## src/rtl/cci_afu_rd_engine.sv

```systemverilog
// cci_afu_rd_engine: CSR-programmed AFU that streams N cache-line reads and then writes a status line.
//   vl_clk_LPdomain_32ui              - sole clock, rising edge
//   ffs_vl_LP32ui_lp2sy_SystemReset_n - synchronous active-low reset
//   ffs_vl_LP32ui_lp2sy_InitDnForSys  - link ready; TX requests held off while low
//   C0Rx{Hdr,Data,RdValid,WrValid,CgValid}, C1RxWrValid - responses and CSR writes
//   C0TxAlmFull / C1TxAlmFull         - TX back-pressure
//   C0TxHdr/C0TxRdValid               - registered read requests
//   C1TxHdr/C1TxData/C1TxWrValid      - registered status write; C1TxIrValid tied low
// Optional: define CCI_RD_ENGINE_CKSUM_EN to XOR-fold every read line into status word [95:64].
module cci_afu_rd_engine (
    input  logic         vl_clk_LPdomain_32ui,
    input  logic         ffs_vl_LP32ui_lp2sy_SystemReset_n,
    input  logic         ffs_vl_LP32ui_lp2sy_InitDnForSys,
    input  logic [17:0]  ffs_vl18_LP32ui_lp2sy_C0RxHdr,
    input  logic [511:0] ffs_vl512_LP32ui_lp2sy_C0RxData,
    input  logic         ffs_vl_LP32ui_lp2sy_C0RxRdValid,
    input  logic         ffs_vl_LP32ui_lp2sy_C0RxWrValid,
    input  logic         ffs_vl_LP32ui_lp2sy_C0RxCgValid,
    input  logic         ffs_vl_LP32ui_lp2sy_C1RxWrValid,
    input  logic         ffs_vl_LP32ui_lp2sy_C0TxAlmFull,
    input  logic         ffs_vl_LP32ui_lp2sy_C1TxAlmFull,
    output logic [60:0]  ffs_vl61_LP32ui_sy2lp_C0TxHdr,
    output logic         ffs_vl_LP32ui_sy2lp_C0TxRdValid,
    output logic [60:0]  ffs_vl61_LP32ui_sy2lp_C1TxHdr,
    output logic [511:0] ffs_vl512_LP32ui_sy2lp_C1TxData,
    output logic         ffs_vl_LP32ui_sy2lp_C1TxWrValid,
    output logic         ffs_vl_LP32ui_sy2lp_C1TxIrValid
);
    typedef enum logic [2:0] {IDLE, READ, DRAIN, WRSTAT, WAITWR, DONE} state_t;

    state_t      state;
    logic        rst_n, init;
    logic [13:0] rx_addr;
    logic [31:0] rx_val;
    logic [31:0] csr_stat, csr_base, run_stat, run_base, cksum;
    logic [15:0] csr_n, run_n, issued, received;
    logic [5:0]  outstanding;
    logic        start, go, issue, rsp;
    logic        unused;

    assign rst_n   = ffs_vl_LP32ui_lp2sy_SystemReset_n;
    assign init    = ffs_vl_LP32ui_lp2sy_InitDnForSys;
    assign rx_addr = ffs_vl18_LP32ui_lp2sy_C0RxHdr[13:0];
    assign rx_val  = ffs_vl512_LP32ui_lp2sy_C0RxData[31:0];
    assign unused  = ^{ffs_vl18_LP32ui_lp2sy_C0RxHdr[17:14], ffs_vl512_LP32ui_lp2sy_C0RxData[511:32]};

    assign ffs_vl_LP32ui_sy2lp_C1TxIrValid = 1'b0;

    assign start = ffs_vl_LP32ui_lp2sy_C0RxCgValid && rx_addr == 14'h0A3 && rx_val[0];
    // starts arriving mid-run are dropped so a run always completes with its latched parameters
    assign go    = start && (state == IDLE || state == DONE);
    assign issue = state == READ && init && !ffs_vl_LP32ui_lp2sy_C0TxAlmFull &&
                   outstanding < 6'd32 && issued != run_n;
    // responses outside an active run (e.g. stragglers after a reset) are discarded
    assign rsp   = ffs_vl_LP32ui_lp2sy_C0RxRdValid && (state == READ || state == DRAIN);

    function automatic logic [60:0] tx_hdr(input logic [3:0] t, input logic [31:0] a, input logic [13:0] m);
        return {5'b0, t, 6'b0, a, m};
    endfunction

`ifdef CCI_RD_ENGINE_CKSUM_EN
    logic [31:0] line_xor;
    always_comb begin
        line_xor = '0;
        for (int i = 0; i < 16; i++)
            line_xor = line_xor ^ ffs_vl512_LP32ui_lp2sy_C0RxData[32*i +: 32];
    end
    always_ff @(posedge vl_clk_LPdomain_32ui) begin
        if (!rst_n || go)
            cksum <= '0;
        else if (rsp)
            cksum <= cksum ^ line_xor;
    end
`else
    assign cksum = '0;
`endif

    always_ff @(posedge vl_clk_LPdomain_32ui) begin
        if (!rst_n) begin
            state                           <= IDLE;
            csr_stat                        <= '0;
            csr_base                        <= '0;
            csr_n                           <= '0;
            run_stat                        <= '0;
            run_base                        <= '0;
            run_n                           <= '0;
            issued                          <= '0;
            received                        <= '0;
            outstanding                     <= '0;
            ffs_vl_LP32ui_sy2lp_C0TxRdValid <= 1'b0;
            ffs_vl61_LP32ui_sy2lp_C0TxHdr   <= '0;
            ffs_vl_LP32ui_sy2lp_C1TxWrValid <= 1'b0;
            ffs_vl61_LP32ui_sy2lp_C1TxHdr   <= '0;
            ffs_vl512_LP32ui_sy2lp_C1TxData <= '0;
        end else begin
            ffs_vl_LP32ui_sy2lp_C0TxRdValid <= 1'b0;
            ffs_vl_LP32ui_sy2lp_C1TxWrValid <= 1'b0;
            if (ffs_vl_LP32ui_lp2sy_C0RxCgValid && rx_addr == 14'h0A0) csr_stat <= rx_val;
            if (ffs_vl_LP32ui_lp2sy_C0RxCgValid && rx_addr == 14'h0A1) csr_base <= rx_val;
            if (ffs_vl_LP32ui_lp2sy_C0RxCgValid && rx_addr == 14'h0A2) csr_n    <= rx_val[15:0];
            // simultaneous issue and response cancel out
            outstanding <= outstanding + {5'b0, issue} - {5'b0, rsp};
            if (rsp)
                received <= received + 16'd1;
            if (issue) begin
                ffs_vl_LP32ui_sy2lp_C0TxRdValid <= 1'b1;
                ffs_vl61_LP32ui_sy2lp_C0TxHdr   <= tx_hdr(4'h4, run_base + {16'b0, issued}, issued[13:0]);
                issued                          <= issued + 16'd1;
            end
            case (state)
                IDLE, DONE: if (go) begin
                    run_stat    <= csr_stat;
                    run_base    <= csr_base;
                    run_n       <= csr_n;
                    issued      <= '0;
                    received    <= '0;
                    outstanding <= '0;
                    state       <= csr_n == 16'd0 ? WRSTAT : READ;
                end
                READ:   if (issued == run_n) state <= DRAIN;
                DRAIN:  if (received == run_n) state <= WRSTAT;
                WRSTAT: if (init && !ffs_vl_LP32ui_lp2sy_C1TxAlmFull) begin
                    ffs_vl_LP32ui_sy2lp_C1TxWrValid <= 1'b1;
                    ffs_vl61_LP32ui_sy2lp_C1TxHdr   <= tx_hdr(4'h2, run_stat, 14'h3FFF);
                    ffs_vl512_LP32ui_sy2lp_C1TxData <= {416'b0, cksum, 16'b0, run_n, 32'd1};
                    state                           <= WAITWR;
                end
                WAITWR: if (ffs_vl_LP32ui_lp2sy_C0RxWrValid || ffs_vl_LP32ui_lp2sy_C1RxWrValid) state <= DONE;
                default: state <= IDLE;
            endcase
        end
    end

    always_ff @(posedge vl_clk_LPdomain_32ui)
        if (rst_n)
            assert (received <= issued && outstanding <= 6'd32);
endmodule

```

## config.mk

```make
export PLATFORM = asap7
export DESIGN_NAME = cci_afu_rd_engine
export DESIGN_NICKNAME = d
export VERILOG_FILES = /design/src/rtl/cci_afu_rd_engine.sv
export SDC_FILE = /design/constraint.sdc
export NUM_CORES = 1
export LEC_CHECK = 0
export ABC_AREA = 1
export BUFFER_PORTS_ARGS = -buffer_cell BUFx4_ASAP7_75t_R
export CORE_AREA = 1 1 38.7 38.9
export CORNER = BC
export DETAILED_ROUTE_END_ITERATION = 6
export DIE_AREA = 0 0 39.7 39.9
export PLACE_DENSITY = 0.44
export SLEW_MARGIN = 10
export SYNTH_ARGS = -nofsm -noshare
export SYNTH_HDL_FRONTEND = slang
export SYNTH_SLANG_ARGS = --single-unit
export TNS_END_PERCENT = 10
```

## constraint.sdc

```tcl
# times in ps, capacitances in fF
create_clock -name vl_clk_LPdomain_32ui -period 370 [get_ports vl_clk_LPdomain_32ui]
set_input_delay 18.5 -clock vl_clk_LPdomain_32ui [delete_from_list [all_inputs] [get_ports vl_clk_LPdomain_32ui]]
set_output_delay 18.5 -clock vl_clk_LPdomain_32ui [all_outputs]
set_load 1 [all_outputs]
```

======== Word-level counts from Yosys, hierarchy flattened ========
Index checks and enable logic that the tools add are counted.
storage, ports and cells
  register bits ........................... 314
  bits in latches ......................... 0
  RAM bits ................................ 0
  memory bits (read-only) ................. 0
  input bits .............................. 539
  output and inout bits ................... 637
  memories kept ........................... 0
cells by class
  $add $sub $neg .......................... 5
  multipliers ............................. 0
  div/mod/pow operators ................... 0
  $lt $le $gt $ge ......................... 1
  equality and inequality tests ........... 17
  shifts and indexed selects .............. 0
  mux-type cells .......................... 17
  bitwise operators ....................... 0
  reduce and logical (&&, ||, !) cells .... 24
operator list
  cell                                                    number
  two-way mux 16 bit                                      6
  equality test 14 x 8 -> 1 bit (second input constant)   4
  adder 16 x 1 -> 16 bit (second input constant)          2
  adder 32 x 16 -> 32 bit                                 1
  equality test 16 bit                                    2
  zero test 16 bit                                        1
  inequality test 16 bit                                  1
  two-way mux 3 bit                                       5
  case mux 3 bit (5 select lines)                         1
  logical AND 1 bit                                       12
  two-way mux 6 bit                                       2
  adder 6 x 1 -> 6 bit                                    1
  equality test 3 x 2 -> 1 bit (second input constant)    2
  equality test 3 bit (second input constant)             2
  < comparator 6 bit (second input constant)              1
  inequality test 2 bit (second input constant)           3
  AND reduction 2 bit                                     3
  subtractor 6 x 1 -> 6 bit                               1
  AND reduction 5 bit                                     1
  inequality test 2 x 1 -> 1 bit (second input constant)  2
  equality test 3 x 1 -> 1 bit (second input constant)    1
  zero test 3 bit                                         1
  logical OR 1 bit                                        3
  zero test 1 bit                                         2
  3 further kinds                                         4

======== Depth between registers and ports, before layout ========
Gate-level depths: netlist of the first run.
  depth in word-level cells ............... 9
  depth in mapped cells ................... 14
  depth with buffers taken out ............ 13

======== Least setup slack after synthesis of the first run ========
Ideal clock, no wire load.
  path type ............................... register to register
  start ................................... register issued[13]
  end ..................................... register outstanding[4]
  arrival time ............................ 287.2 ps
  slack ................................... 67.8 ps
  stages on the path, launching flop included .. 14
  path through ............................ DFFHQNx1 -> XNOR2x2 -> NAND2x1 -> NOR2x1 -> NAND2x1 -> OAI21x1 -> BUFx3 -> XOR2x2 -> NOR2x1 -> FAx1 -> INVx1 -> AO32x1 -> XOR2x2 -> AND2x2
between the ends
  cells in the longest elaborated chain, start to end .. 6
RTL lines
  element                      RTL line  text
  from (decl)                  36        logic [15:0] csr_n, run_n, issued, received;
  from (signal assigned)       108       issued <= issued + 16'd1;
  inequality test 16 bit *     53        outstanding < 6'd32 && issued != run_n;
  logical AND 1 bit *          53
  adder 6 x 1 -> 6 bit *       102       outstanding <= outstanding + {5'b0, issue} - {5'b0, rsp};
  subtractor 6 x 1 -> 6 bit *  102
  two-way mux 6 bit            111       IDLE, DONE: if (go) begin
  two-way mux 6 bit *          110       case (state)
  to (signal assigned)         102
  to (decl)                    37        logic [5:0] outstanding;
Every way passes the cells marked *; elsewhere a longest branch is shown, timed or not.
A chain may end at the register's enable or synchronous reset.

======== Worst setup path in the final report of the first run ========
  start ................................... register issued[14]
  end ..................................... register outstanding[4]
Same word-level chain as after synthesis.

==> impl_metrics.toml, run 1 <==
[drt]
wirelength_um = 6470
wl_per_cell_um = 2.31
firstDrtPassIters = 4
initialDrtViolationCount = 343
ant_nets = 0
via_count = 16200
drc_errors = 0
via_per_inst = 5.81

[layout]
drive_gt1_share_pct = 29.1
num-fill-cells = 6046
multi_input_area_um2 = 104
regArea_um2 = 87.2
antenna_cells = 0
final_nets = 2975
fin_cells = 2795
syn_to_final_growth_pct = 8.75

[synth]
yosysMostFrequentCell = "BUFx2"
ys_warn_count = 1
synth-seq-cells = 299
syn_inst = 2223
syn-cell-area_um2 = 252
seq_area_frac_synth_pct = 34.6
yosys.area.top_type_share_pct = 34.6
synthTopCellsByArea = "DFFHQNx1, BUFx2, NAND2x1, OA211x2, INVx1"
ys.flop_type = "DFFHQNx1"
synthArstFlopShare_pct = 0
synth_cell_types = 35
post_synth.cell_area_avg_um2 = 0.114
synth_top_area_cell = "DFFHQNx1"
synth_common_cells = "BUFx2, INVx1, DFFHQNx1"

[pwr]
power_leakage_nw = 169
power.density_mw_per_mm2 = 10000
ir_drop_mv = 4.69
power.total_mw = 2.75

[global_routing]
grt-ovfl-total = 0
grt_pass1_wl_um = 9290
grt_start_max_net_pins = 168
grt_pass1_vias = 15600
grtUsageTotal_pct = 4.69

[worst_setup_path]
critPathLaunchType = "flop"
crit_type = "reg2reg"
cp.arrival_ps = 354
required_ps = 431
cp_top_family = "XOR/XNOR gates"
slowest_delay_ps = 59
critPathCaptureType = "flop"
crit_buf_inv = 1
crit_slowest_cell = "DFFHQNx1"
worst-path-max-fanout = 5
crit_chain = "XNOR2x2, NAND2x1, NOR2x1, NAND2x1, OAI21x1, XOR2x2, NOR2x1, FAx1, INVx1, AO32x1, XOR2x2, AND2x2"

[clock_network]
clockBufferDepth = 3
clockRootBuffer = "BUFx8"
cts.repair.resized = 0
postCtsSetupBuffers = 0
cts_buffers = 18
htreeDepth = 1
cts_num_sinks = 299
clock_latency_ps = 71
cts_tree = "done"
clkTransAtPathRegs_ps = 15

[timing]
worst_slew_pin_slew_ps = 343
fmax_ghz = 3.41
period_share_pct = 79.2
finalSetupViolations = 0
finalCriticalPeriod_ps = 293
finalWorstSetupSlack_ps = 76.9
fin_hold_ws_ps = 1.44
tns_ps = 0
hold_violations = 0
slew_headroom_pct = -7.30
drv_slew = 66
skew_ps = 6.68
rsz0062_at_grt = "false"

[flow_run]
drv_cap = 0

[floorplan]
die_h_um = 39.9
die_width_um = 39.7
row_count = 140
coreArea_mm2 = 0.00142
start_util_pct = 17.7
pin_count = 1176
die_area_mm2 = 0.00158

[min_path]
hp-class = "in2reg"

[status]
violations = "max-slew violations"
status = "finished, violations left"

[placed_design]
placed_cells = 2663
place.gp.congestion = 0.541
dpl_worst_slack_ps = 74.6
io_buffers = 167
dp_hpwl_um = 4970
-- metal layers --
layer | part of all wire [%] | up-vias | global-route usage (%) | wire, um
M1 | - | 6336 | - | -
M2 | 45 | 8607 | 11.9 | 2930
M3 | 37 | 1066 | 7.60 | 2410
M4 | 15 | 237 | 3.22 | 965
M5 | 2.4 | 2 | 0.574 | 157
M6 | 0.015 | 0 | 0 | 1
M7 | 0 | - | 0 | 0
-- power breakdown --
group | internal (mW) | switching [mW] | total, mW | leakage, nW
sequential | 1.27 | 0.0332 | 1.30 | 49.3
clock | 0.533 | 0.479 | 1.01 | 7.30
combinational | 0.193 | 0.244 | 0.437 | 112
-- cell type report --
type	instances	share of cell area (%)
clock buffers	26	2.50
clock inverters	4	0.345
inverters	313	5.00
multi-input cells	970	38.0
flip-flops and latches	299	31.8
well taps	351	3.73
tie cells	524	8.35
repair buffers	308	10.3
-- placed cells by master, fill, tap and decap left out, drive strengths merged --
master and instances:
FA 2, XOR2 60, CKINVDC 2, AO21 106, AOI21 87, NOR3 7, DFFHQN 299, INV 315
AOI211 3, BUF 334, AND5 7, OAI21 24, OR5 2, OR2 3, OR4 4, AND4 13
XNOR2 37, MAJ 8, NOR2 77, AND3 44, TIELO 524, NAND3 13, OA211 148, OA21 86
AO32 1, NAND2 207, AND2 31
-- flip-flops by register name, summed over array words and instances (netlist names), 32 cells and up --
| name | flops |
|---|---|
| csr_stat | 32 |
| csr_base | 32 |
| ffs_vl61_LP32ui_sy2lp_C1TxHdr | 33 |
| run_stat | 32 |
| run_base | 32 |
| ffs_vl61_LP32ui_sy2lp_C0TxHdr | 47 |
-- worst reg2reg max path, stage delays in order, from the launching register on --
cell and delay [ps]:
DFFHQNx1 59, XNOR2x2 33, NAND2x1 11, NOR2x1 10
NAND2x1 16, OAI21x1 15, XOR2x2 31, NOR2x1 11
FAx1 26, INVx1 9, AO32x1 25, XOR2x2 24
AND2x2 14
-- per-stage QoR --
stage	instance area, um2	util [%]
2_1_floorplan	275	-
5_1_grt	274	19.3
3_5_place_dp	259	18.2
4_1_cts	274	19.3
6_report	274	19.3
3_3_place_gp	259	18.2
-- path summary, 6_finish.rpt --
kind                                                           to  slack, ps  cells after the start                          startpoint
worst max-delay path                               outstanding[4]         77                     12                          issued[14]
worst max register to register                     outstanding[4]         77                     12                          issued[14]
worst min-delay path                                  csr_base[1]          1                      5  ffs_vl512_LP32ui_lp2sy_C0RxData[1]
worst min register to register  ffs_vl61_LP32ui_sy2lp_C1TxHdr[20]         36                      1   ffs_vl61_LP32ui_sy2lp_C1TxHdr[20]
-- what timing repair did --
| action | CTS | global route |
|---|---|---|
| hold endpoints to repair | 89 | 0 |
| endpoints found under the setup margin | 0 | 0 |
| hold buffers | 102 | 0 |
-- cell families after synthesis --
logic type	Yosys count	share of synthesized area, %
buf+inv	953	24.2
compound gates	455	19.4
simple gates	408	15.1
flops	299	34.6
xor+xnor	97	6.24
fa+ha+maj	10	0.578
other cells	1	0.0173
(Power assumes the default switching activity.)
==> run 2: changes to the inputs <==
Settings changed: CORE_AREA 1 1 38.7 38.9 to 1 1 39.3 39.5, DIE_AREA 0 0 39.7 39.9 to 0 0 40.3 40.5.
Clock period 370 ps to 240 ps, I/O delays scaled along.
==> impl_metrics.toml, run 2 (same netlist as run 1, synthesis figures left out) <==
[floorplan]
start_util_pct = 17.2
row_count = 142
die_width_um = 40.3
die_area_mm2 = 0.00163
pin_count = 1176
coreArea_mm2 = 0.00147
die_h_um = 40.5

[timing]
skew_ps = 9.87
period_share_pct = 107
tns_ps = -57.0
finalWorstSetupSlack_ps = -17.7
rsz0062_at_grt = "true"
fmax_ghz = 3.88
fin_hold_ws_ps = -0.0788
hold_violations = 1
finalCriticalPeriod_ps = 258
finalSetupViolations = 20
drv_slew = 0
slew_headroom_pct = 44.6
worst_slew_pin_slew_ps = 177

[worst_setup_path]
reg2reg_slack_ps = -18
r2r-end = "outstanding[4]"
worst-path-max-fanout = 2
crit_type = "reg2reg"
reg2reg_depth = 12
rr_startpoint = "issued[14]"
cp.arrival_ps = 319
required_ps = 302
critPathCaptureType = "flop"
critPathLaunchType = "flop"

[placed_design]
dp_hpwl_um = 5300
io_buffers = 167
place.gp.congestion = 0.543

[clock_network]
clockRootBuffer = "BUFx8"
clockBufferDepth = 3
postCtsSetupBuffers = 0
clkTransAtPathRegs_ps = 27
cts_tree = "done"
cts_buffers = 18
cts_num_sinks = 299
htreeDepth = 1
clock_latency_ps = 74

[pwr]
ir_drop_mv = 5.60
pwr-share-comb_pct = 17.1
internal-power_mw = 3.15
swShare_pct = 27.9
clkPwrFrac_pct = 37.0
power_frac_seq_pct = 45.9
power.density_mw_per_mm2 = 15200
p_switching_mw = 1.22
power_leakage_nw = 188

[layout]
antenna_cells = 0
drive_gt1_share_pct = 33.1
largest_reg_flops = 47
final_util_pct = 19.6
multi_input_area_um2 = 105
syn_to_final_growth_pct = 13.9
top_regs = "ffs_vl61_LP32ui_sy2lp_C0TxHdr (47), ffs_vl61_LP32ui_sy2lp_C1TxHdr (33)"
num-fill-cells = 6196
final_nets = 3100
final_cell_mix = "TIELOx1, INVx1, DFFHQNx1, NAND2x1, BUFx4"
final_common_cell = "TIELOx1"
regArea_um2 = 87.3
top_register = "ffs_vl61_LP32ui_sy2lp_C0TxHdr"

[drt]
drc_errors = 0
via_count = 16800
firstDrtPassIters = 4
via_per_inst = 5.74
wl_per_cell_um = 2.26
wirelength_um = 6620
initialDrtViolationCount = 250
ant_nets = 0

[status]
status = "finished, violations left"
violations = "negative hold slack, negative setup slack"

[global_routing]
grt_start_max_net_pins = 113
grt_pass1_wl_um = 9470
grt_pass1_vias = 16200
grtUsageTotal_pct = 4.66
grt-ovfl-total = 0

[min_path]
worstHoldStart = "ffs_vl_LP32ui_lp2sy_C1RxWrValid"
hp-class = "in2reg"
min_path_cells = 6
hold_path_end = "state[1]"

[flow_run]
drv_cap = 0
run 2: worst max-delay path by stage:
stage                    start              to  slack (ps)  cells after the start
floorplan           issued[13]  outstanding[4]         -55                     13
global placement    issued[13]  outstanding[4]         -21                     12
detailed placement  issued[13]  outstanding[4]         -19                     12
CTS                 issued[14]  outstanding[4]         -20                     12
global route        issued[14]  outstanding[4]         -28                     12
finish              issued[14]  outstanding[4]         -18                     12
run 2: layout make-up:
| class | instances | area share [%] |
|---|---|---|
| clock buffer | 24 | 2.37 |
| tap | 356 | 3.61 |
| multi-input combinational | 970 | 36.4 |
| tie | 524 | 7.97 |
| sequential | 299 | 30.4 |
| clock inverter | 8 | 0.482 |
| timing repair buffer | 433 | 14.0 |
| inverter | 313 | 4.79 |
run 2: worst max-delay path, cell delays in order (launching register included):
cell      delay, ps
DFFHQNx2         44
XNOR2x2          27
NAND2x1          10
NOR2x1           10
NAND2x1          14
OAI21x1          12
XOR2x2           27
NOR2x1           10
FAx1             23
INVx1             8
AO32x1           24
XOR2x2           24
AND2x2           14
run 2: metrics by stage:
step / area (um2) / total power [mW] / instances / setup slack, ps
after CTS: 287 / 4.38 / 2927 / -19.8
after global routing: 288 / 4.49 / 2927 / -28.4
final: 288 / 4.36 / 2927 / -17.7
after floorplan: 275 / 2.76 / 2746 / -55.0
after detailed placement: 269 / 2.76 / 2769 / -19.4
after global placement: 269 / 2.77 / 2769 / -20.7
run 2: metal layers:
layer | part of all wire [%] | track usage, % | wire length [um]
M7 | 0 | 0 | 0
M6 | 0 | 0 | 0
M5 | 2.3 | 0.496 | 154
M4 | 13 | 2.70 | 849
M3 | 42 | 8.50 | 2770
M2 | 43 | 11.2 | 2840
run 2: what timing repair did:
item,CTS,global route
setup endpoints to repair,38,93
pin swaps,5,15
hold endpoints to repair,98,0
gates resized for setup,6,21
hold buffers,126,0
run 2: power by group through the flow:
stage          clock network (mW)  logic (mW)  registers, mW
2_1_floorplan                   0       0.708           2.06
3_3_place_gp                    0       0.698           2.07
3_5_place_dp                    0       0.694           2.07
4_1_cts                      1.64       0.733           2.01
5_1_grt                      1.70       0.793           2.00
6_report                     1.61       0.747           2.00
==> run 3: changes to the inputs <==
Settings changed: CORE_AREA 1 1 39.3 39.5 to 1 1 38.7 38.9, DIE_AREA 0 0 40.3 40.5 to 0 0 39.7 39.9.
Clock period 240 ps to 255 ps, I/O delays scaled along.
==> impl_metrics.toml, run 3 (same netlist as run 1, synthesis figures left out) <==
[layout]
top_register = "ffs_vl61_LP32ui_sy2lp_C0TxHdr"
regArea_um2 = 87.3
final_cell_mix = "TIELOx1, INVx1, DFFHQNx1, NAND2x1, BUFx4"
final_area_um2 = 286
drive_gt1_share_pct = 32.5
num-fill-cells = 6028
final_nets = 3085
largest_reg_flops = 47
final_common_cell = "TIELOx1"
multi_input_area_um2 = 104
top_regs = "ffs_vl61_LP32ui_sy2lp_C0TxHdr (47), ffs_vl61_LP32ui_sy2lp_C1TxHdr (33)"
syn_to_final_growth_pct = 13.2
antenna_cells = 0

[drt]
ant_nets = 0
wl_per_cell_um = 2.22
initialDrtViolationCount = 316
firstDrtPassIters = 4
via_per_inst = 5.74
drc_errors = 0
wirelength_um = 6450
via_count = 16700

[worst_setup_path]
crit_slowest_cell = "DFFHQNx2"
slowest_delay_ps = 44
crit_type = "reg2reg"
critPathCaptureType = "flop"
critPathLaunchType = "flop"
cp.arrival_ps = 326
required_ps = 313
cp_top_family = "XOR/XNOR gates"
crit_buf_inv = 1
crit_chain = "XNOR2x2, NAND2x1, NOR2x1, NAND2x1, OAI21x1, XOR2x2, NOR2x2, FAx1, INVx1, AO32x1, XOR2x2, AND2x2"
worst-path-max-fanout = 2

[timing]
finalWorstSetupSlack_ps = -13.4
finalCriticalPeriod_ps = 268
slew_headroom_pct = 51.8
fmax_ghz = 3.73
period_share_pct = 105
skew_ps = 7.49
fin_hold_ws_ps = 4.79
rsz0062_at_grt = "true"
finalSetupViolations = 2
drv_slew = 0
hold_violations = 0
worst_slew_pin_slew_ps = 154

[min_path]
hp-class = "in2reg"

[floorplan]
die_area_mm2 = 0.00158
die_width_um = 39.7
coreArea_mm2 = 0.00142
start_util_pct = 17.7
row_count = 140
die_h_um = 39.9
pin_count = 1176

[clock_network]
htreeDepth = 1
clockBufferDepth = 3
clock_latency_ps = 70
cts_buffers = 18
cts_tree = "done"
clkTransAtPathRegs_ps = 16
cts_num_sinks = 299
clockRootBuffer = "BUFx8"

[global_routing]
grt_start_max_net_pins = 96
grtUsageTotal_pct = 4.68
grt_busiest_layer = "M2"
m3_usage_pct = 7.68
grt-ovfl-total = 0
grt_pass1_vias = 15900
use_m4_pct = 2.66
grt_pass1_wl_um = 9280
use_m2_pct = 12.2

[placed_design]
dp_hpwl_um = 5090
place.gp.congestion = 0.533
io_buffers = 167
place_area_um2 = 268

[status]
violations = "negative setup slack"
status = "finished, violations left"

[pwr]
p_switching_mw = 1.12
ir_drop_mv = 6.05
pwr-share-comb_pct = 16.8
power_frac_seq_pct = 46.0
clkPwrFrac_pct = 37.2
power.density_mw_per_mm2 = 14300
internal-power_mw = 2.97
power_leakage_nw = 185
swShare_pct = 27.4

[flow_run]
drv_cap = 0
-- run 3: cell type report --
type | count | share of cell area (%)
Clock buffer | 23 | 2.45
Sequential cell | 299 | 30.6
Timing Repair Buffer | 418 | 13.6
Clock inverter | 8 | 0.429
Inverter | 313 | 4.81
Multi-Input combinational cell | 970 | 36.6
Tie cell | 524 | 8.03
Tap cell | 351 | 3.58
-- run 3: path summary, 6_finish.rpt --
path                                       endpoint  depth (start not counted)                                 from  slack (ps)
hold / removal                            csr_n[11]                          5  ffs_vl512_LP32ui_lp2sy_C0RxData[11]           5
hold reg to reg   ffs_vl61_LP32ui_sy2lp_C1TxHdr[32]                          1    ffs_vl61_LP32ui_sy2lp_C1TxHdr[32]          36
setup / recovery                     outstanding[4]                         12                           issued[15]         -13
setup reg to reg                     outstanding[4]                         12                           issued[15]         -13
-- run 3: per-stage QoR --
step / total power, mW / setup WS [ps] / setup TNS, ps / util [%] / instances
2_1_floorplan: 2.60 / -40.0 / -59.0 / - / 2746
3_3_place_gp: 2.59 / -13.5 / -13.5 / 18.8 / 2747
3_5_place_dp: 2.59 / -13.0 / -13.0 / 18.8 / 2747
4_1_cts: 4.12 / -12.7 / -12.7 / 20.0 / 2900
5_1_grt: 4.21 / -24.0 / -43.3 / 20.1 / 2906
6_report: 4.09 / -13.4 / -14.0 / 20.1 / 2906
-- run 3: repair_timing --
item                       4_1_cts  5_1_grt
setup buffers                    0        2
resized for setup                0        9
setup endpoints to repair        1       10
pin swaps                        0       12
hold endpoints to repair        94        4
hold buffers                   122        4
-- run 3: tightest hold or removal path: stages --
cell and delay [ps]:
BUFx2 11, BUFx4 17, BUFx2 16, OA21x2 18, OA21x2 11
-- run 3: layer usage --
| layer | wire, um | vias up |
|---|---|---|
| M4 | 833 | 232 |
| M1 | - | 6555 |
| M2 | 3000 | 8842 |
| M7 | 0 | - |
| M3 | 2440 | 1036 |
| M6 | 1 | 0 |
| M5 | 172 | 2 |
-- run 3: power by group through the flow --
| stage | Sequential [mW] | Combinational [mW] | Clock [mW] |
|---|---|---|---|
| 3_3_place_gp | 1.95 | 0.646 | 0 |
| 2_1_floorplan | 1.94 | 0.666 | 0 |
| 4_1_cts | 1.89 | 0.678 | 1.55 |
| 6_report | 1.88 | 0.686 | 1.52 |
| 5_1_grt | 1.88 | 0.731 | 1.60 |
| 3_5_place_dp | 1.95 | 0.644 | 0 |
